$ cat src/rtl/board_renderer_if.sv
// ----------------------------------------------------------------------------
// board_renderer_if
//
// Row-fetch handshake between the board renderer (master) and the board store
// that supplies one packed board row per request (slave).
//
//   row_req   master -> slave  level request, held until row_ack
//   row_num   master -> slave  board row index, stable while row_req=1
//   row_ack   slave  -> master one-cycle strobe, row_data valid this cycle
//   row_data  slave  -> master packed row, cell c at [c*CELL_BITS +: CELL_BITS]
//
// DATA_W must equal BOARD_W*CELL_BITS of the renderer attached to it.
// ----------------------------------------------------------------------------
interface board_renderer_if #(
    parameter int DATA_W = 160
) ();
    logic              row_req;
    logic [7:0]        row_num;
    logic              row_ack;
    logic [DATA_W-1:0] row_data;

    modport master (
        output row_req,
        output row_num,
        input  row_ack,
        input  row_data
    );

    modport slave (
        input  row_req,
        input  row_num,
        output row_ack,
        output row_data
    );
endinterface

$ cat src/rtl/board_renderer.sv
// ----------------------------------------------------------------------------
// board_renderer
//
// Draws a BOARD_W x BOARD_H grid of square cells onto a raster display. One
// board row is fetched per block row of SQ scan lines: the fetch is launched
// during horizontal blanking of the line just above the block row, buffered in
// a pending register and promoted to the display buffer at the end of that
// line, so the whole block row renders from a stable copy.
//
// Ports
//   i_clk       pixel clock, all state on its rising edge
//   i_rst       asynchronous active-high reset
//   bus         board_renderer_if.master row-fetch handshake
//   i_draw_x    current pixel column counter (10 bits)
//   i_draw_y    current pixel line counter (10 bits)
//   o_red       registered red   (latency 1 from i_draw_x/i_draw_y)
//   o_green     registered green
//   o_blue      registered blue
//   o_underrun  sticky: a requested row did not arrive before end of line
//
// Cell format: bits [11:0] are RGB444, R=[3:0], G=[7:4], B=[11:8]; a cell whose
// colour bits are all zero is empty and renders as BG_RGB.
// ----------------------------------------------------------------------------
module board_renderer #(
    parameter int          BOARD_W   = 10,
    parameter int          BOARD_H   = 20,
    parameter int          SQ        = 24,
    parameter int          X0        = 200,
    parameter int          Y0        = 0,
    parameter int          CELL_BITS = 16,
    parameter int          H_VIS     = 640,
    parameter int          H_TOTAL   = 800,
    parameter int          V_TOTAL   = 525,
    parameter int          GRID      = 1,
    parameter logic [23:0] BG_RGB    = 24'h003E7C,
    parameter logic [23:0] GRID_RGB  = 24'h202020
) (
    input  logic                    i_clk,
    input  logic                    i_rst,
    board_renderer_if.master        bus,
    input  logic [9:0]              i_draw_x,
    input  logic [9:0]              i_draw_y,
    output logic [7:0]              o_red,
    output logic [7:0]              o_green,
    output logic [7:0]              o_blue,
    output logic                    o_underrun
);

    localparam int ROW_BITS = BOARD_W * CELL_BITS;

    // Board extents held in 11 bits so X0+width never wraps when compared
    // against a zero-extended 10-bit coordinate.
    localparam logic [10:0] X_LO = 11'(X0);
    localparam logic [10:0] X_HI = 11'(X0 + BOARD_W * SQ);
    localparam logic [10:0] Y_LO = 11'(Y0);
    localparam logic [10:0] Y_HI = 11'(Y0 + BOARD_H * SQ);

    localparam logic [9:0] SQ_W     = 10'(SQ);
    localparam logic [9:0] X0_W     = 10'(X0);
    localparam logic [9:0] Y0_W     = 10'(Y0);
    localparam logic [9:0] H_VIS_W  = 10'(H_VIS);
    localparam logic [9:0] H_LAST_W = 10'(H_TOTAL - 1);
    localparam logic [9:0] V_LAST_W = 10'(V_TOTAL - 1);
    localparam logic [9:0] V_VIS_W  = 10'd480;

    localparam logic [1:0] ST_IDLE = 2'd0;
    localparam logic [1:0] ST_REQ  = 2'd1;
    localparam logic [1:0] ST_HOLD = 2'd2;

    logic [1:0]          r_state;
    logic [7:0]          r_row_num;
    logic                r_underrun;
    logic [ROW_BITS-1:0] r_pend;
    logic [ROW_BITS-1:0] r_disp;
    logic [7:0]          r_red;
    logic [7:0]          r_green;
    logic [7:0]          r_blue;

    // ------------------------------------------------------------------
    // Fetch trigger: fires at the first blanking pixel of the line before
    // each block row, so the fetch has the whole blanking interval.
    // ------------------------------------------------------------------
    logic [9:0] w_next_y;
    logic [9:0] w_next_rel;
    logic       w_next_in;
    logic       w_trigger;
    logic       w_deadline;

    assign w_next_y   = (i_draw_y == V_LAST_W) ? 10'd0 : i_draw_y + 10'd1;
    assign w_next_rel = w_next_y - Y0_W;
    assign w_next_in  = ({1'b0, w_next_y} >= Y_LO) && ({1'b0, w_next_y} < Y_HI);
    assign w_trigger  = (i_draw_x == H_VIS_W) && w_next_in
                        && ((w_next_rel % SQ_W) == 10'd0);
    assign w_deadline = (i_draw_x == H_LAST_W);

    // ------------------------------------------------------------------
    // Fetch FSM and row buffers
    // ------------------------------------------------------------------
    // NOTE: every register here uses <= so all updates see pre-edge values;
    // mixing in = would make the result depend on statement order.
    // NOTE: the row buffers are reset as well so rows not yet fetched after
    // reset render as empty cells rather than X garbage.
    always_ff @(posedge i_clk or posedge i_rst) begin
        if (i_rst) begin
            r_state    <= ST_IDLE;
            r_row_num  <= 8'd0;
            r_underrun <= 1'b0;
            r_pend     <= '0;
            r_disp     <= '0;
        end else begin
            case (r_state)
                ST_IDLE: begin
                    if (w_trigger) begin
                        r_row_num <= 8'(w_next_rel / SQ_W);
                        r_state   <= ST_REQ;
                    end
                end
                ST_REQ: begin
                    if (bus.row_ack) begin
                        r_pend <= bus.row_data;
                        if (w_deadline) begin
                            // Data arrived on the last pixel: no HOLD cycle is
                            // left, so promote it straight to the display copy.
                            r_disp  <= bus.row_data;
                            r_state <= ST_IDLE;
                        end else begin
                            r_state <= ST_HOLD;
                        end
                    end else if (w_deadline) begin
                        // Late row: keep the old display copy (previous row
                        // repeats) and flag it until reset.
                        r_underrun <= 1'b1;
                        r_state    <= ST_IDLE;
                    end
                end
                ST_HOLD: begin
                    if (w_deadline) begin
                        r_disp  <= r_pend;
                        r_state <= ST_IDLE;
                    end
                end
                default: r_state <= ST_IDLE;
            endcase
        end
    end

    assign bus.row_req = (r_state == ST_REQ);
    assign bus.row_num = r_row_num;
    assign o_underrun  = r_underrun;

    // ------------------------------------------------------------------
    // Pixel colour
    // ------------------------------------------------------------------
    logic [9:0]  w_rel_x;
    logic [9:0]  w_rel_y;
    logic [9:0]  w_cell_idx;
    logic        w_in_board;
    logic        w_visible;
    logic        w_on_grid;
    logic [11:0] w_cell_rgb;
    logic [23:0] w_rgb;

    assign w_rel_x    = i_draw_x - X0_W;
    assign w_rel_y    = i_draw_y - Y0_W;
    assign w_cell_idx = w_rel_x / SQ_W;
    assign w_in_board = ({1'b0, i_draw_x} >= X_LO) && ({1'b0, i_draw_x} < X_HI)
                        && ({1'b0, i_draw_y} >= Y_LO) && ({1'b0, i_draw_y} < Y_HI);
    assign w_visible  = (i_draw_x < H_VIS_W) && (i_draw_y < V_VIS_W);
    assign w_on_grid  = (GRID != 0)
                        && (((w_rel_x % SQ_W) == 10'd0) || ((w_rel_y % SQ_W) == 10'd0));

    // Cell mux written as a compare loop so an out-of-range index (pixel off
    // the board) selects nothing instead of slicing past the row.
    // NOTE: w_cell_rgb gets a default before the loop; without it the
    // no-match path would infer a latch.
    always_comb begin
        w_cell_rgb = 12'h000;
        for (int c = 0; c < BOARD_W; c++) begin
            if (w_cell_idx == 10'(c)) begin
                w_cell_rgb = r_disp[c*CELL_BITS +: 12];
            end
        end
    end

    // Cell bits above the colour field are carried through the buffers but
    // not rendered; fold them into a sink so they are visibly intentional.
    logic w_unused_disp;
    assign w_unused_disp = ^r_disp;

    always_comb begin
        w_rgb = 24'h000000;
        if (w_in_board) begin
            if (w_on_grid) begin
                w_rgb = GRID_RGB;
            end else if (w_cell_rgb == 12'h000) begin
                w_rgb = BG_RGB;
            end else begin
                // RGB444 -> RGB888 by nibble replication (F -> FF, 0 -> 00).
                w_rgb = {w_cell_rgb[3:0],  w_cell_rgb[3:0],
                         w_cell_rgb[7:4],  w_cell_rgb[7:4],
                         w_cell_rgb[11:8], w_cell_rgb[11:8]};
            end
        end else if (w_visible) begin
            w_rgb = BG_RGB;
        end
    end

    always_ff @(posedge i_clk or posedge i_rst) begin
        if (i_rst) begin
            r_red   <= 8'd0;
            r_green <= 8'd0;
            r_blue  <= 8'd0;
        end else begin
            r_red   <= w_rgb[23:16];
            r_green <= w_rgb[15:8];
            r_blue  <= w_rgb[7:0];
        end
    end

    assign o_red   = r_red;
    assign o_green = r_green;
    assign o_blue  = r_blue;

endmodule

$ cat src/flat_wrapper.sv
// flat-port wrapper written by rule: the top's interface ports become plain ports
module board_renderer_flat 
#(
    parameter int          BOARD_W   = 10,
    parameter int          BOARD_H   = 20,
    parameter int          SQ        = 24,
    parameter int          X0        = 200,
    parameter int          Y0        = 0,
    parameter int          CELL_BITS = 16,
    parameter int          H_VIS     = 640,
    parameter int          H_TOTAL   = 800,
    parameter int          V_TOTAL   = 525,
    parameter int          GRID      = 1,
    parameter logic [23:0] BG_RGB    = 24'h003E7C,
    parameter logic [23:0] GRID_RGB  = 24'h202020
)
  (i_clk, i_rst, i_draw_x, i_draw_y, o_red, o_green, o_blue, o_underrun, bus_row_req, bus_row_num, bus_row_ack, bus_row_data);
  board_renderer_if #(.DATA_W((10 * 16))) bus_i ();
  input  logic i_clk;
  input  logic i_rst;
  input  logic [9:0] i_draw_x;
  input  logic [9:0] i_draw_y;
  output logic [7:0] o_red;
  output logic [7:0] o_green;
  output logic [7:0] o_blue;
  output logic o_underrun;
  output wire logic [$bits(bus_i.row_req)-1:0] bus_row_req;
  output wire logic [$bits(bus_i.row_num)-1:0] bus_row_num;
  input wire logic [$bits(bus_i.row_ack)-1:0] bus_row_ack;
  input wire logic [$bits(bus_i.row_data)-1:0] bus_row_data;
  assign bus_row_req = bus_i.row_req;
  assign bus_row_num = bus_i.row_num;
  assign bus_i.row_ack = bus_row_ack;
  assign bus_i.row_data = bus_row_data;
  board_renderer #(.BOARD_W(BOARD_W), .BOARD_H(BOARD_H), .SQ(SQ), .X0(X0), .Y0(Y0), .CELL_BITS(CELL_BITS), .H_VIS(H_VIS), .H_TOTAL(H_TOTAL), .V_TOTAL(V_TOTAL), .GRID(GRID), .BG_RGB(BG_RGB), .GRID_RGB(GRID_RGB)) u_core (.i_clk(i_clk), .i_rst(i_rst), .bus(bus_i), .i_draw_x(i_draw_x), .i_draw_y(i_draw_y), .o_red(o_red), .o_green(o_green), .o_blue(o_blue), .o_underrun(o_underrun));
endmodule
$ cat config.mk
export PLATFORM = asap7
export DESIGN_NAME = board_renderer_flat
export DESIGN_NICKNAME = d
export VERILOG_FILES = /design/src/rtl/board_renderer_if.sv /design/src/rtl/board_renderer.sv /design/src/flat_wrapper.sv
export SDC_FILE = /design/constraint.sdc
export NUM_CORES = 1
export LEC_CHECK = 0
export BUFFER_PORTS_ARGS = -buffer_cell BUFx2_ASAP7_75t_R
export CORE_MARGIN = 1
export CORE_UTILIZATION = 55
export CORNER = TC
export CTS_BUF_LIST = BUFx8_ASAP7_75t_R
export CTS_CLUSTER_DIAMETER = 30
export DETAILED_ROUTE_END_ITERATION = 16
export HOLD_SLACK_MARGIN = 6.0
export PLACE_DENSITY_LB_ADDON = 0.15
export REMOVE_ABC_BUFFERS = 1
export SYNTH_ARGS = -nofsm -noshare
export SYNTH_HDL_FRONTEND = slang
export SYNTH_SLANG_ARGS = --single-unit
$ cat constraint.sdc
# times in ps, capacitances in fF
create_clock -name i_clk -period 1160 [get_ports i_clk]
set_clock_uncertainty 20 [all_clocks]
set_input_delay 174 -clock i_clk [delete_from_list [all_inputs] [get_ports i_clk]]
set_output_delay 174 -clock i_clk [all_outputs]
set_load 0.5 [all_outputs]
$ cat asap7_excerpts/config.mk
# Excerpt of asap7/config.mk
# The design's config.mk overrides what is set with ?=.
export DONT_USE_CELLS          = *x1p*_ASAP7* *xp*_ASAP7*
export DONT_USE_CELLS          += SDF* ICG*
export IO_PLACER_H             ?= M4
export IO_PLACER_V             ?= M5
export PLACE_DENSITY ?= 0.60
export MIN_ROUTING_LAYER       ?= M2
export MIN_CLK_ROUTING_LAYER   ?= M4
export MAX_ROUTING_LAYER       ?= M7
$ cat asap7_excerpts/tech.lef
# Excerpt of asap7/lef/asap7_tech_1x_201209.lef
LAYER M1
  TYPE ROUTING ;
  DIRECTION VERTICAL ;
  PITCH 0.036 ;
  WIDTH 0.018 ;
END M1
LAYER M2
  TYPE ROUTING ;
  DIRECTION HORIZONTAL ;
  WIDTH 0.018 ;
  PITCH 0.045 0.036 ;
END M2
LAYER M3
  TYPE ROUTING ;
  DIRECTION VERTICAL ;
  PITCH 0.036 ;
  WIDTH 0.018 ;
END M3
LAYER M4
  TYPE ROUTING ;
  DIRECTION HORIZONTAL ;
  PITCH 0.048 ;
  WIDTH 0.024 ;
END M4
LAYER M5
  TYPE ROUTING ;
  DIRECTION VERTICAL ;
  PITCH 0.048 ;
  WIDTH 0.024 ;
END M5
LAYER M6
  TYPE ROUTING ;
  DIRECTION HORIZONTAL ;
  PITCH 0.064 ;
  WIDTH 0.032 ;
END M6
LAYER M7
  TYPE ROUTING ;
  DIRECTION VERTICAL ;
  PITCH 0.064 ;
  WIDTH 0.032 ;
  TYPE ROUTING ;
  DIRECTION VERTICAL ;
END M7
# Excerpt of asap7/lef/asap7sc7p5t_28_R_1x_220121a.lef
SITE asap7sc7p5t
  CLASS CORE ;
  SIZE 0.054 BY 0.270 ;
END asap7sc7p5t
$ cat asap7_excerpts/setRC.tcl
# Excerpt of asap7/setRC.tcl
# kohm/um and fF/um, for estimates until the routed wires are extracted.
set_layer_rc -layer M2 -resistance 4.62311E-02 -capacitance 1.84542E-01
set_layer_rc -layer M3 -resistance 3.63251E-02 -capacitance 1.53955E-01
set_layer_rc -layer M4 -resistance 2.03083E-02 -capacitance 1.89434E-01
set_layer_rc -layer M5 -resistance 1.93005E-02 -capacitance 1.71593E-01
set_layer_rc -layer M6 -resistance 1.18619E-02 -capacitance 1.76146E-01
set_layer_rc -layer M7 -resistance 1.25311E-02 -capacitance 1.47030E-01
set_wire_rc -signal -resistance 3.23151E-02 -capacitance 1.73323E-01
set_wire_rc -clock -resistance 5.13971E-02 -capacitance 1.44549E-01
$ cat asap7_excerpts/cells.lib
/* Excerpt of the cell library that the flow read, with its values unchanged. Cells: for some kinds
   of gate, the type with the most total area after synthesis (run 1). It also covers part of the
   worst setup path after layout (run 1). Some of that path's arcs have their delay table, with only
   the index points near the path's slews and loads. The other tables are samples, cut to their
   first index points. All files have the units and conditions of the first. Everything else is left
   out. */
/* asap7/lib/NLDM/asap7sc7p5t_AO_RVT_TT_nldm_211120.lib.gz */
library (asap7sc7p5t_AO_RVT_TT_nldm_211120) {
  delay_model : table_lookup;
  capacitive_load_unit (1,ff);
  leakage_power_unit : "1pW";
  time_unit : "1ps";
  voltage_unit : "1V";
  nom_temperature : 25;
  nom_voltage : 0.7;
  operating_conditions (PVT_0P7V_25C) {
    process : 1;
    temperature : 25;
    voltage : 0.7;
  }
  cell (AOI21x1_ASAP7_75t_R) {
    area : 0.11664;
    leakage_power () {
      value : 126.959;
    }
    pin (Y) {
      direction : output;
      function : "(!A1 * !B) + (!A2 * !B)";
    }
    pin (A1) {
      direction : input;
      capacitance : 1.11252;
      rise_capacitance : 1.09883;
      fall_capacitance : 1.11252;
    }
    pin (A2) {
      direction : input;
      capacitance : 0.963289;
      rise_capacitance : 0.963289;
      fall_capacitance : 0.962465;
    }
    pin (B) {
      direction : input;
      capacitance : 1.13437;
      rise_capacitance : 1.13437;
      fall_capacitance : 1.1324;
    }
  }
}
/* asap7/lib/NLDM/asap7sc7p5t_INVBUF_RVT_TT_nldm_220122.lib.gz */
library (asap7sc7p5t_INVBUF_RVT_TT_nldm_211120) {
  lu_table_template (delay_template_7x7_x1) {
    variable_1 : input_net_transition;
    variable_2 : total_output_net_capacitance;
  }
  cell (BUFx2_ASAP7_75t_R) {
    area : 0.0729;
    leakage_power () {
      value : 136.426;
    }
    pin (Y) {
      direction : output;
      function : "A";
      timing () {
        related_pin : "A";
        timing_sense : positive_unate;
        timing_type : combinational;
        cell_fall (delay_template_7x7_x1) {
          index_1 ("5, 10");
          index_2 ("11.52, 23.04");
          values ( \
            "36.4587, 55.2937", \
            "38.1668, 57.0363" \
          );
        }
      }
    }
    pin (A) {
      direction : input;
      capacitance : 0.534279;
      rise_capacitance : 0.534279;
      fall_capacitance : 0.53423;
    }
  }
}
/* asap7/lib/NLDM/asap7sc7p5t_OA_RVT_TT_nldm_211120.lib.gz */
library (asap7sc7p5t_OA_RVT_TT_nldm_211120) {
  cell (OA211x2_ASAP7_75t_R) {
    area : 0.11664;
    leakage_power () {
      value : 158.446;
    }
    pin (Y) {
      direction : output;
      function : "(A1 * B * C) + (A2 * B * C)";
    }
    pin (A1) {
      direction : input;
      capacitance : 0.488092;
      rise_capacitance : 0.483123;
      fall_capacitance : 0.488092;
    }
    pin (A2) {
      direction : input;
      capacitance : 0.516908;
      rise_capacitance : 0.516651;
      fall_capacitance : 0.516908;
    }
    pin (B) {
      direction : input;
      capacitance : 0.393812;
      rise_capacitance : 0.393812;
      fall_capacitance : 0.387549;
    }
    pin (C) {
      direction : input;
      capacitance : 0.404454;
      rise_capacitance : 0.404454;
      fall_capacitance : 0.395856;
    }
  }
}
/* asap7/lib/NLDM/asap7sc7p5t_SEQ_RVT_TT_nldm_220123.lib */
library (asap7sc7p5t_SEQ_RVT_TT_nldm_220123) {
  power_lut_template (passive_power_template_7x1) {
    variable_1 : input_transition_time;
  }
  cell (DFFASRHQNx1_ASAP7_75t_R) {
    area : 0.37908;
    leakage_power () {
      value : 288.555;
    }
    pin (QN) {
      direction : output;
      function : "IQN";
    }
    pin (CLK) {
      direction : input;
      capacitance : 0.462899;
      rise_capacitance : 0.462899;
      fall_capacitance : 0.461096;
      internal_power () {
        when : "(!D * !RESETN * !SETN * !QN)";
        rise_power (passive_power_template_7x1) {
          index_1 ("5, 10");
          values ( \
            "0.267014, 0.264108" \
          );
        }
      }
    }
    pin (D) {
      direction : input;
      capacitance : 0.561679;
      rise_capacitance : 0.561679;
      fall_capacitance : 0.558755;
    }
    pin (RESETN) {
      direction : input;
      capacitance : 0.73979;
      rise_capacitance : 0.73979;
      fall_capacitance : 0.737324;
    }
    pin (SETN) {
      direction : input;
      capacitance : 1.07945;
      rise_capacitance : 1.07724;
      fall_capacitance : 1.07945;
    }
    ff (IQN,IQNN) {
      clear : "!SETN";
      clocked_on : "CLK";
      next_state : "!D";
      preset : "!RESETN";
    }
  }
}
/* asap7/lib/NLDM/asap7sc7p5t_SIMPLE_RVT_TT_nldm_211120.lib.gz */
library (asap7sc7p5t_SIMPLE_RVT_TT_nldm_211120) {
  lu_table_template (delay_template_7x7_x1) {
    variable_1 : input_net_transition;
    variable_2 : total_output_net_capacitance;
  }
  cell (AND2x2_ASAP7_75t_R) {
    area : 0.08748;
    pin (Y) {
      direction : output;
      function : "(A * B)";
      timing () {
        related_pin : "A";
        timing_sense : positive_unate;
        timing_type : combinational;
        cell_rise (delay_template_7x7_x1) {
          index_1 ("80, 160, 320");
          index_2 ("5.76, 11.52");
          values ( \
            "42.7729, 54.6231", \
            "50.371, 62.3047", \
            "59.8554, 71.9447" \
          );
        }
      }
    }
    pin (A) {
      direction : input;
      capacitance : 0.483326;
      rise_capacitance : 0.483326;
      fall_capacitance : 0.470103;
    }
    pin (B) {
      direction : input;
      capacitance : 0.526322;
      rise_capacitance : 0.526025;
      fall_capacitance : 0.526322;
    }
  }
  cell (NAND2x1_ASAP7_75t_R) {
    area : 0.08748;
    leakage_power () {
      value : 91.2355;
    }
    pin (Y) {
      direction : output;
      function : "(!A) + (!B)";
    }
    pin (A) {
      direction : input;
      capacitance : 0.990183;
      rise_capacitance : 0.990183;
      fall_capacitance : 0.953971;
    }
    pin (B) {
      direction : input;
      capacitance : 0.990331;
      rise_capacitance : 0.988843;
      fall_capacitance : 0.990331;
    }
  }
  cell (NAND2x2_ASAP7_75t_R) {
    area : 0.1458;
    pin (Y) {
      direction : output;
      function : "(!A) + (!B)";
      timing () {
        related_pin : "A";
        timing_sense : negative_unate;
        timing_type : combinational;
        cell_rise (delay_template_7x7_x1) {
          index_1 ("80, 160");
          index_2 ("1.44, 2.88");
          values ( \
            "28.903, 34.6813", \
            "40.2223, 47.9293" \
          );
        }
      }
    }
    pin (A) {
      direction : input;
      capacitance : 1.92205;
      rise_capacitance : 1.92205;
      fall_capacitance : 1.84754;
    }
    pin (B) {
      direction : input;
      capacitance : 2.03952;
      rise_capacitance : 2.03814;
      fall_capacitance : 2.03952;
    }
  }
  cell (OR5x1_ASAP7_75t_R) {
    area : 0.11664;
    pin (Y) {
      direction : output;
      function : "(A) + (B) + (C) + (D) + (E)";
      timing () {
        related_pin : "E";
        timing_sense : positive_unate;
        timing_type : combinational;
        cell_fall (delay_template_7x7_x1) {
          index_1 ("10, 20, 40");
          index_2 ("0.72, 1.44, 2.88");
          values ( \
            "46.5301, 51.051, 58.3369", \
            "48.4148, 52.9409, 60.2208", \
            "51.6454, 56.1852, 63.4548" \
          );
        }
      }
    }
    pin (A) {
      direction : input;
      capacitance : 0.516661;
      rise_capacitance : 0.516661;
      fall_capacitance : 0.515297;
    }
    pin (B) {
      direction : input;
      capacitance : 0.469667;
      rise_capacitance : 0.458156;
      fall_capacitance : 0.469667;
    }
    pin (C) {
      direction : input;
      capacitance : 0.468006;
      rise_capacitance : 0.456165;
      fall_capacitance : 0.468006;
    }
    pin (D) {
      direction : input;
      capacitance : 0.468636;
      rise_capacitance : 0.457041;
      fall_capacitance : 0.468636;
    }
    pin (E) {
      direction : input;
      capacitance : 0.505944;
      rise_capacitance : 0.493509;
      fall_capacitance : 0.505944;
    }
  }
}
# Use of the excerpt's cells after synthesis (run 1)

Instances and area:

| cell             | number | area of all instances (um^2) |
|---|---|---|
| DFFASRHQNx1      | 269    | 101.973 |
| NAND2x1          | 266    | 23.270 |
| OA211x2          | 142    | 16.563 |
| AOI21x1          | 141    | 16.446 |
| BUFx2            | 124    | 9.040 |
| OR5x1            | 19     | 2.216 |
| AND2x2           | 21     | 1.837 |
| NAND2x2          | 8      | 1.166 |
| other types (35) | 540    | 55.389 |
| all cells        | 1,530  | 227.900 |

# Slew, load and delay along the final worst setup path (run 1)

With extracted wires. A load is pins plus wire; the timer also models wire resistance, so a delay can differ from the table's value at that load.

Kind: in2reg
Arrival at the input port: 174.0 ps

Arcs:

| cell    | arc     | transitions  | input wire delay (ps) | input slew (ps) | load capacitance (fF) | arc delay (ps) | arrival at the output (ps) |
|---|---|---|---|---|---|---|---|
| BUFx2   | A -> Y  | fall -> fall | 0.2                   | 0.5             | 14.84                 | 38.9           | 213.1 |
| INVx1   | A -> Y  | fall -> rise | 2.5                   | 58.7            | 8.92                  | 59.1           | 274.7 |
| AND3x1  | A -> Y  | rise -> rise | 0.7                   | 89.3            | 1.27                  | 41.5           | 316.9 |
| OR4x1   | B -> Y  | rise -> rise | 0.1                   | 18.9            | 11.11                 | 58.9           | 375.8 |
| AND2x2  | A -> Y  | rise -> rise | 2.6                   | 106.5           | 10.58                 | 53.5           | 431.9 |
| OR5x1   | A -> Y  | rise -> rise | 0.2                   | 56.1            | 18.72                 | 95.1           | 527.2 |
| OAI22x1 | A2 -> Y | rise -> fall | 10.8                  | 184.5           | 3.08                  | 46.9           | 584.9 |
| AO211x2 | C -> Y  | fall -> fall | 0.8                   | 57.4            | 1.30                  | 34.6           | 620.4 |
| OR5x1   | E -> Y  | fall -> fall | 0.1                   | 11.2            | 0.63                  | 46.2           | 666.6 |
| OR4x1   | D -> Y  | fall -> fall | 0.0                   | 15.5            | 14.45                 | 88.1           | 754.8 |
| NAND2x2 | A -> Y  | fall -> rise | 2.4                   | 112.0           | 0.61                  | 29.6           | 786.8 |

Data arrival time: 786.8 ps
Data required time: 1,197.6 ps
Path slack: 410.8 ps

==> results.md, run 1 <==
- PostCTS Resize Cnt: 0
- Fmax: 1335 MHz
- Initial drt markers: 678
- Hold Buf Count CTS: 0
- Avg Cell Area, Syn: 0.1490 sq um
- Internal cell power: 0.0004067 W
- Flop pwr share: 0.434
- Area Growth Syn to Fin: 13.04%
- M4 routed WL: 467 um
- Final Power: 0.0005691 W
- Worst-skew pair later-pin latency: 83 ps
- Adder-Cell Fraction of Synth Area: 0
- Crit path capture type: flip-flop
- M3 wire len: 2530 um
- Fin Hold WS: 36.23 ps
- Synthesized cell area: 227.9 sq um
- CTS sink count: 269
- Pins over their slew limit: 0
- Power per Cell Area: 2209 mW/mm^2
- Unrepaired setup endpoints after global routing: no
- Leading register cell type out of synthesis: DFFASRHQNx1
- Port bufs: 174
- CTS Buf Count: 34
- Post-synthesis compound-gate area fraction: 0.2828
- ANT nets after route: 0
- Leak: 203.8 nW
- Dpl cells: 1998
- Via density: 7.950
- Endpoints failing setup: 0
- # rows: 75
- Switching Fraction: 0.2851
- Clock share of power: 0.403
- CP max FO: 19
- M2 WL: 1775 um
- Setup bufs post-CTS: 0
- Initial Util: 0.5543
- Ranking of synthesized cells by area: DFFASRHQNx1 45%, NAND2x1 10%, OA211x2 7.3%
- Hold Fails Final Rpt: 0
- FFs w/ async S/R, synth: 1.000
- Critical path class: input port to flip-flop
- Yosys top cell area share: 0.4474
- Reg clk slew, reported paths: 16 ps
- Status: finished clean
- Share of post-route cells with drive strength above 1: 0.3164
- CP arrival: 787 ps
- GRT Total Usage: 0.1174
- Relative slew slack: 0.1663
- Max Buffers Root-to-Sink: 3
- Die span in y: 22.36 um
- Synth warnings: 1
- Slew @ Worst Pin: 266.8 ps
- Full die area: 499.7 sq um
- NetSw: 0.0001622 W
- Final std cells w/o fill: 2059
- Synth unique cells: 43
- Initial DRT Pass Iterations: 4
- Total global routing overflow: 0
- Largest family of logic cells by synthesized area: compound AO/OA/AOI/OAI gates
- DP HPWL: 3406 um
- Total wire length: 4950 um
- Crit start category: input port
- DR vias: 16370
- CP required: 1198 ps
- Die Wd: 22.36 um
- Comb power frac: 0.164
- Register area share after synthesis: 0.4474
- H-tree Lvls: 2
- # diodes: 0
- Worst VDD drop: 789.4 uV
- Number of global-route vias before repair: 14735
- Routability cong.: 0.5647
- Ports: 217
- Final critical-path required period: 749.2 ps
- First-pass GRT wire length: 7722 um
- Final period utilization: 0.6459
- Post-synthesis xor/xnor area fraction: 0.01196
- Simple-gate share of the synthesized area: 0.1940
- Root Driver: BUFx8
- Core area: 411.2 sq um
- Post-synth top area cell: DFFASRHQNx1
- Seq cells post-synth: 269
- Hold Path Class: flip-flop to flip-flop
- Largest net degree at the start of global routing: 154
- Nets: 2070
- Max-Cap Viols: 0
- Post-route DRC: 0
- DR WL/cell: 2.404 um
- TritonCTS clock tree: done
- Util after Layout: 0.6266
- Cell count after synthesis: 1530
-- final cells by class --
class                   count  area [sq um]
multi-input cells        1029         111.4
clock inverters            15        0.8602
tie cells                 271         11.85
clock buffers              43         7.523
inverters                  95         4.214
fillers                  2209         153.5
flip-flops and latches    269         102.0
well taps                 150         4.374
repair buffers            187         15.40
-- logic make-up (layout without fill, tap and decap cells) --
group,count (synthesis),in the layout
AO/OA/AOI/OAI,540,540
XOR/XNOR,17,17
buffers and inverters,230,340
flip-flops,269,269
other,2,271
AND/OR/NAND/NOR,472,472
-- registers in the layout (all words and copies together), names as in the netlist --
name / flops
u_core.bus.row_num: 6
u_core.o_blue: 7
u_core.o_green: 8
u_core.o_red: 5
u_core.o_underrun: 1
u_core.r_disp: 120
u_core.r_pend: 120
u_core.r_state: 2
-- synthesized netlist by cell type, drive strengths merged (22+ instances only) --
cell type  count
OA211        142
DFFASRHQN    269
BUF          135
NAND2        274
OR4           25
AOI21        141
NOR2          28
AND4          22
OAI22         24
OA21         146
AND3          35
INV           95
-- power by group through the flow --
stage,clock (W),sequential [W],combinational [W]
2_1_floorplan,0,0.000255,0.0000720
3_3_place_gp,0,0.000252,0.0000908
3_5_place_dp,0,0.000252,0.0000919
4_1_cts,0.000231,0.000247,0.0000922
5_1_grt,0.000241,0.000247,0.0000977
6_report,0.000229,0.000247,0.0000932
-- stage by stage --
stage	worst slack, ps	area [sq um]	TNS [ps]
2_1_floorplan	-729.3	229.4	-87512
3_3_place_gp	339.7	247.8	0
3_5_place_dp	333.4	247.9	0
4_1_cts	422.4	256.3	0
5_1_grt	400.3	257.6	0
6_report	410.8	257.6	0
-- placed cells by master, fill, tap and decap left out, drive strengths merged, types with 19 or more instances in the layout --
cell	netlist	final
AND3	35	35
TIEHI	1	269
NOR2	28	28
OR5	19	19
OA211	142	142
OR4	25	25
OAI22	24	24
NAND2	274	274
OA21	146	146
AOI21	141	141
AND4	22	22
AND2	21	21
INV	95	110
BUF	135	230
DFFASRHQN	269	269
AND5	20	20
-- critical path: stages --
cell     delay [ps]
BUFx2            39
INVx1            59
AND3x1           42
OR4x1            59
AND2x2           54
OR5x1            95
OAI22x1          47
AO211x2          35
OR5x1            46
OR4x1            88
NAND2x2          30
-- metal layers --
layer,vias up,GRT usage,share of wire
M7,-,0,0
M6,0,0,0
M5,0,0.02992,0.036
M4,170,0.02773,0.094
M3,1040,0.2393,0.51
M2,9282,0.2790,0.36
M1,5878,-,-
-- worst paths after layout --
kind / startpoint / end / slack, ps / cells after the start
max: i_draw_x[6] / u_core.o_green[3] / 411 / 11
max reg2reg: u_core.r_state[1] / u_core.r_disp[114] / 625 / 8
min in group asynchronous: i_rst / u_core.r_pend[68] / 98 / 2
min reg2reg: u_core.r_disp[145] / u_core.r_disp[145] / 36 / 1
max in group asynchronous: i_rst / u_core.bus.row_num[4] / 821 / 3
min: u_core.r_disp[145] / u_core.r_disp[145] / 36 / 1
Note: power is estimated with default switching activity, not from simulation.
==> run 2: changes to the inputs <==
==> constraint.sdc (replaced) <==
# times in ps, capacitances in fF
create_clock -name i_clk -period 627 [get_ports i_clk]
set_clock_uncertainty 20 [all_clocks]
set_input_delay 94.05 -clock i_clk [delete_from_list [all_inputs] [get_ports i_clk]]
set_output_delay 94.05 -clock i_clk [all_outputs]
set_load 0.5 [all_outputs]
==> run 2 against run 1 <==
- die area is the same
- sequential power grew 85%
- clock-buffer cell count shrank 3
- global-route usage grew 0.12 points
- largest power group unchanged
- final area grew 1.4%
- critical path depth grew 4
- critical endpoint is now u_core.o_blue[6]
- largest cell class unchanged
- register-to-register slack lost 470 ps
- worst setup slack lost 350 ps
- flip-flop and latch count is the same
- clock power grew 75%
- sequential share of layout area shrank 0.55 points
==> results.md, run 2 (synthesis gave the netlist of run 1 again) <==
- CP arrival: 604 ps (-183 ps)
- DR WL/cell: 2.381 um (-0.94%)
- Post-DP Area: 251.8 sq um (+1.6%)
- H-tree Lvls: 2 (unchanged)
- Fin Setup TNS: 0 ps (unchanged)
- Core area: 411.2 sq um (unchanged)
- GRT Total Usage: 0.1185 (+0.001160)
- Nets: 2110 (+1.9%)
- Number of global-route vias before repair: 14858 (+0.83%)
- Setup bufs post-CTS: 0 (unchanged)
- Hold Fails Final Rpt: 0 (unchanged)
- M4 routed WL: 475 um (+1.7%)
- DP HPWL: 3527 um (+3.5%)
- CP required: 667 ps (-530 ps)
- Crit path cell chain: BUFx2 -> BUFx3 -> NOR2x1 -> AND3x1 -> OA21x2 -> OR4x1 -> BUFx6f -> OAI21x1 -> AOI21x1 -> AO221x1 -> AO211x2 -> OR5x1 -> OR4x1 -> BUFx6f -> NAND2x2
- M2 WL: 1781 um (+0.34%)
- Full die area: 499.7 sq um (unchanged)
- Fmax: 1773 MHz
- Status: finished clean
- Relative slew slack: 0.1680 (+0.001648)
- Post-route DRC: 0 (unchanged)
- Initial DRT Pass Iterations: 4 (unchanged)
- Util after Layout: 0.6354 (+0.008830)
- Crit path capture type: flip-flop
- Total wire length: 4989 um (+0.79%)
- Power per Cell Area: 3960 mW/mm^2 (+79%)
- M3 wire len: 2561 um (+1.2%)
- First-pass GRT wire length: 7802 um (+1.0%)
- Max-Cap Viols: 0 (unchanged)
- Max Buffers Root-to-Sink: 3 (unchanged)
- Endpoints failing setup: 0 (unchanged)
- Most frequent cells in the layout: 269 x DFFASRHQNx1, 269 x TIEHIx1, 266 x NAND2x1, 174 x BUFx2, 146 x OA21x2
- CP max FO: 13 (-6)
- Fin Hold WS: 16.49 ps (-19.73 ps)
- Routability cong.: 0.5714 (+1.2%)
- Buffers and inverters on the worst path: 4 (+2)
- CTS Buf Count: 34 (unchanged)
- Largest net degree at the start of global routing: 131 (-15%)
- Critical path class: input port to flip-flop
- TritonCTS clock tree: done
- Worst VDD drop: 1558 uV (+97%)
- DR vias: 16632 (+1.6%)
- Crit start category: input port
- Die Wd: 22.36 um (unchanged)
- Area Growth Syn to Fin: 14.63%
- Top delay family on crit path: simple AND/OR/NAND/NOR gates
- Initial drt markers: 572 (-16%)
- Root Driver: BUFx8
- Leak: 210.9 nW (+3.5%)
- Initial Util: 0.5543 (unchanged)
- Reg clk slew, reported paths: 16 ps (about the same)
- Hold Buf Count CTS: 0 (unchanged)
- Share of post-route cells with drive strength above 1: 0.3260 (+0.009568)
- Worst-path cell with the longest stage delay: AOI21x1
- Slew @ Worst Pin: 266.2 ps (-0.5273 ps)
- Hold Path Class: input port to flip-flop
- Via density: 7.939 (-0.15%)
- Unrepaired setup endpoints after global routing: no
- # diodes: 0 (unchanged)
- Max stage delay on crit path: 58 ps (-37 ps)
- Post-route cell area: 261.2 sq um (+1.4%)
- CTS sink count: 269 (unchanged)
- Final critical-path required period: 564.0 ps
- # rows: 75 (unchanged)
- Total global routing overflow: 0 (unchanged)
- Pins over their slew limit: 0 (unchanged)
- ANT nets after route: 0 (unchanged)
- Die span in y: 22.36 um (unchanged)
- Worst-skew pair later-pin latency: 83 ps (about the same)
- PostCTS Resize Cnt: 0 (unchanged)
- Ports: 217 (unchanged)
- Port bufs: 174 (unchanged)
- Final period utilization: 0.8996
## run 2: cell count changes in the layout (fill, tap and decap cells not counted)
cell / delta
BUFx10: +2
BUFx24: +1
BUFx3: +33
BUFx6f: +4
BUFx8: -3
INVx1: +6
INVx2: -7
INVx4: +1
INVx5: -1
## run 2: layout make-up
cell class / count / area, sq um
multi-input combinational: 1029 / 111.4
fill: 2239 / 149.9
tie: 271 / 11.85
clock buffer: 40 / 6.998
sequential: 269 / 102.0
timing repair buffer: 227 / 19.71
clock inverter: 14 / 0.6998
inverter: 95 / 4.214
tap: 150 / 4.374
## run 2: power breakdown
part | switching [W] | internal [W]
Clock | 0.000180 | 0.000220
Sequential | 0.0000124 | 0.000444
Combinational | 0.000102 | 0.0000763
Total | 0.000294 | 0.000741
## run 2: worst register-to-register path, stage by stage, from the launching register on
cell	delay (ps)
DFFASRHQNx1	71
INVx1	20
OR3x1	47
BUFx10	40
BUFx24	82
BUFx3	112
NAND2x1	33
OA21x2	25
## run 2: layer usage
layer  share of wire  vias up  GRT usage
M3              0.51     1048     0.2428
M2              0.36     9464     0.2818
M7                 0        -          0
M4             0.095      162    0.02727
M6                 0        2          0
M1                 -     5954          -
M5             0.034        2    0.02920
## run 2: worst paths after layout
| path | start | end | slack, ps | depth (start not counted) |
|---|---|---|---|---|
| max | i_draw_x[7] | u_core.o_blue[6] | 63 | 15 |
| min | bus_row_data[114] | u_core.r_pend[114] | 16 | 2 |
| max reg2reg | u_core.r_state[1] | u_core.r_pend[26] | 156 | 7 |
| min reg2reg | u_core.r_disp[144] | u_core.r_disp[144] | 36 | 1 |
| max in group asynchronous | i_rst | u_core.r_pend[57] | 430 | 3 |
| min in group asynchronous | i_rst | u_core.r_disp[68] | 20 | 2 |
## run 2: per-stage QoR
stage / worst slack [ps] / instances / power (W)
6_report: 62.97 / 2095 / 0.001035
5_1_grt: 59.55 / 2095 / 0.001067
4_1_cts: 75.29 / 2091 / 0.001036
3_5_place_dp: -10.83 / 2037 / 0.0006405
3_3_place_gp: -6.301 / 2037 / 0.0006383
2_1_floorplan: -1262 / 1664 / 0.0006054
==> run 3: changes to the inputs <==
--- a/config.mk
+++ b/config.mk
@@ -7,12 +7,13 @@
 export LEC_CHECK = 0
 export BUFFER_PORTS_ARGS = -buffer_cell BUFx2_ASAP7_75t_R
 export CORE_MARGIN = 1
-export CORE_UTILIZATION = 55
+export CORE_UTILIZATION = 45
 export CORNER = TC
 export CTS_BUF_LIST = BUFx8_ASAP7_75t_R
 export CTS_CLUSTER_DIAMETER = 30
 export DETAILED_ROUTE_END_ITERATION = 16
 export HOLD_SLACK_MARGIN = 6.0
+export MAX_ROUTING_LAYER = M5
 export PLACE_DENSITY_LB_ADDON = 0.15
 export REMOVE_ABC_BUFFERS = 1
 export SYNTH_ARGS = -nofsm -noshare
==> run 3 against run 2 <==
- combinational power about the same
- critical path depth down 2
- flip-flop and latch count unchanged
- routed wire length up 4.3%
- sequential power about the same
- clock-buffer cell count unchanged
- via count down 2.0%
- fmax up 1.8%
- register-to-register slack better by 8 ps
- largest cell class unchanged
==> results.md, run 3 (synthesis gave the netlist of run 1 again) <==
- Final critical-path required period: 554.0 ps (-9.985 ps)
- Die Wd: 24.50 um (+9.6%)
- Total global routing overflow: 0 (unchanged)
- Routability cong.: 0.6348 (+11%)
- CP arrival: 598 ps (-6 ps)
- Nets: 2110 (unchanged)
- Initial DRT Pass Iterations: 4 (unchanged)
- Dpl cells: 2054 (+0.83%)
- DR vias: 16305 (-2.0%)
- Initial drt markers: 426 (-26%)
- CTS Buf Count: 36 (+5.9%)
- DR WL/cell: 2.457 um (+3.2%)
- PostCTS Resize Cnt: 0 (unchanged)
- R2R Setup Slk: 164 ps (+8 ps)
- Reg2reg path depth: 6 (-1)
- Status: finished clean
- Max Buffers Root-to-Sink: 3 (unchanged)
- Endpoints failing setup: 0 (unchanged)
- Area Growth Syn to Fin: 14.64% (about the same)
- CP required: 671 ps (+4 ps)
- Via density: 7.702 (-3.0%)
- Ports: 217 (unchanged)
- # diodes: 0 (unchanged)
- Share of post-route cells with drive strength above 1: 0.3280 (+0.002073)
- Slew @ Worst Pin: 312.7 ps (+46.50 ps)
- H-tree Lvls: 2 (unchanged)
- R2r startpoint: u_core.r_state[1]
- Critical path class: input port to flip-flop
- Initial Util: 0.4527 (-0.1016)
- Largest net degree at the start of global routing: 152 (+16%)
- ANT nets after route: 0 (unchanged)
- Final Power: 0.001053 W (+1.8%)
- Pins over their slew limit: 0 (unchanged)
- Core area: 503.4 sq um (+22%)
- TritonCTS clock tree: done
- Final period utilization: 0.8836 (-0.01593)
- Setup bufs post-CTS: 0 (unchanged)
- Root Driver: BUFx8
- Die span in y: 24.50 um (+9.6%)
- GRT Total Usage: 0.1357 (+0.01713)
- Most frequent cells in the layout: 269 x DFFASRHQNx1, 269 x TIEHIx1, 266 x NAND2x1, 174 x BUFx2, 146 x OA21x2
- Full die area: 600.4 sq um (+20%)
- Fmax: 1805 MHz (+1.8%)
- Reg clk slew, reported paths: 15 ps (about the same)
- CTS sink count: 269 (unchanged)
- First-pass GRT wire length: 8000 um (+2.5%)
- Hold Buf Count CTS: 0 (unchanged)
- Critical R2R Capture: u_core.r_pend[2]
- Crit start category: input port
- # rows: 83 (+11%)
- Final std cells w/o fill: 2117 (+1.1%)
- Port bufs: 174 (unchanged)
- Util after Layout: 0.5190 (-0.1164)
- Post-route DRC: 0 (unchanged)
- DP HPWL: 3621 um (+2.7%)
- Fin Hold WS: 12.85 ps (-3.640 ps)
- Max-Cap Viols: 0 (unchanged)
- Power per Cell Area: 4031 mW/mm^2 (+1.8%)
- CP max FO: 16 (+3)
- Worst VDD drop: 1689 uV (+8.4%)
- Total wire length: 5202 um (+4.3%)
- Hold Path Class: input port to asynchronous set/reset pin
- Relative slew slack: 0.02268 (-0.1453)
- Number of global-route vias before repair: 14828 (-0.20%)
- Crit path capture type: flip-flop
- Hold Fails Final Rpt: 0 (unchanged)
- Leak: 208.1 nW (-1.3%)
- Worst-skew pair later-pin latency: 85 ps (+2 ps)
- Unrepaired setup endpoints after global routing: no
==> run 3: critical path: stages <==
cell and delay (ps):
BUFx2 29, OR3x2 49, OA211x2 43, OR4x1 41
BUFx6f 25, AND3x1 46, OA211x2 48, OR4x1 54
AO211x2 35, OR4x1 40, OR4x1 42, BUFx6f 28
NAND2x2 15
==> run 3: area by class of cell <==
cell class	instances	area, sq um
well taps	166	4.841
clock buffers	40	6.998
clock inverters	22	1.298
flip-flops and latches	269	102.0
repair buffers	225	18.66
tie cells	271	11.85
fillers	2600	242.2
multi-input cells	1029	111.4
inverters	95	4.214
==> run 3: worst max path at each step <==
stage | start | end | depth (start not counted)
detailed placement | i_draw_x[4] | u_core.o_green[1] | 13
floorplan | u_core.r_state[1] | u_core.r_disp[0] | 5
global placement | i_draw_x[4] | u_core.o_green[2] | 13
global route | i_draw_x[4] | u_core.o_green[1] | 13
CTS | i_draw_x[4] | u_core.o_green[1] | 13
finish | i_draw_x[4] | u_core.o_green[1] | 13
==> run 3: metal layers <==
metal / routed length [um] / track usage / share of wire / vias up
M1: - / - / - / 5960
M2: 2021 / 0.2510 / 0.39 / 9332
M3: 2594 / 0.2114 / 0.50 / 857
M4: 405 / 0.02124 / 0.078 / 156
M5: 181 / 0.02597 / 0.035 / 0
M6: 0 / - / 0 / 0
M7: 0 / - / 0 / -
==> run 3: power breakdown <==
| part | switching, W | internal (W) | leakage [nW] |
|---|---|---|---|
| combinational | 0.000102 | 0.0000760 | 145 |
| sequential | 0.0000123 | 0.000444 | 52.8 |
| clock | 0.000193 | 0.000225 | 10.7 |
==> run 3: through the flow <==
| step | TNS, ps | instance area, sq um | worst slack (ps) |
|---|---|---|---|
| floorplan | -266954 | 229.4 | -1262 |
| global placement | -18.18 | 252.5 | -3.293 |
| detailed placement | -7.451 | 252.5 | -1.675 |
| CTS | 0 | 260.8 | 87.32 |
| global route | 0 | 261.3 | 70.96 |
| finish | 0 | 261.3 | 72.96 |
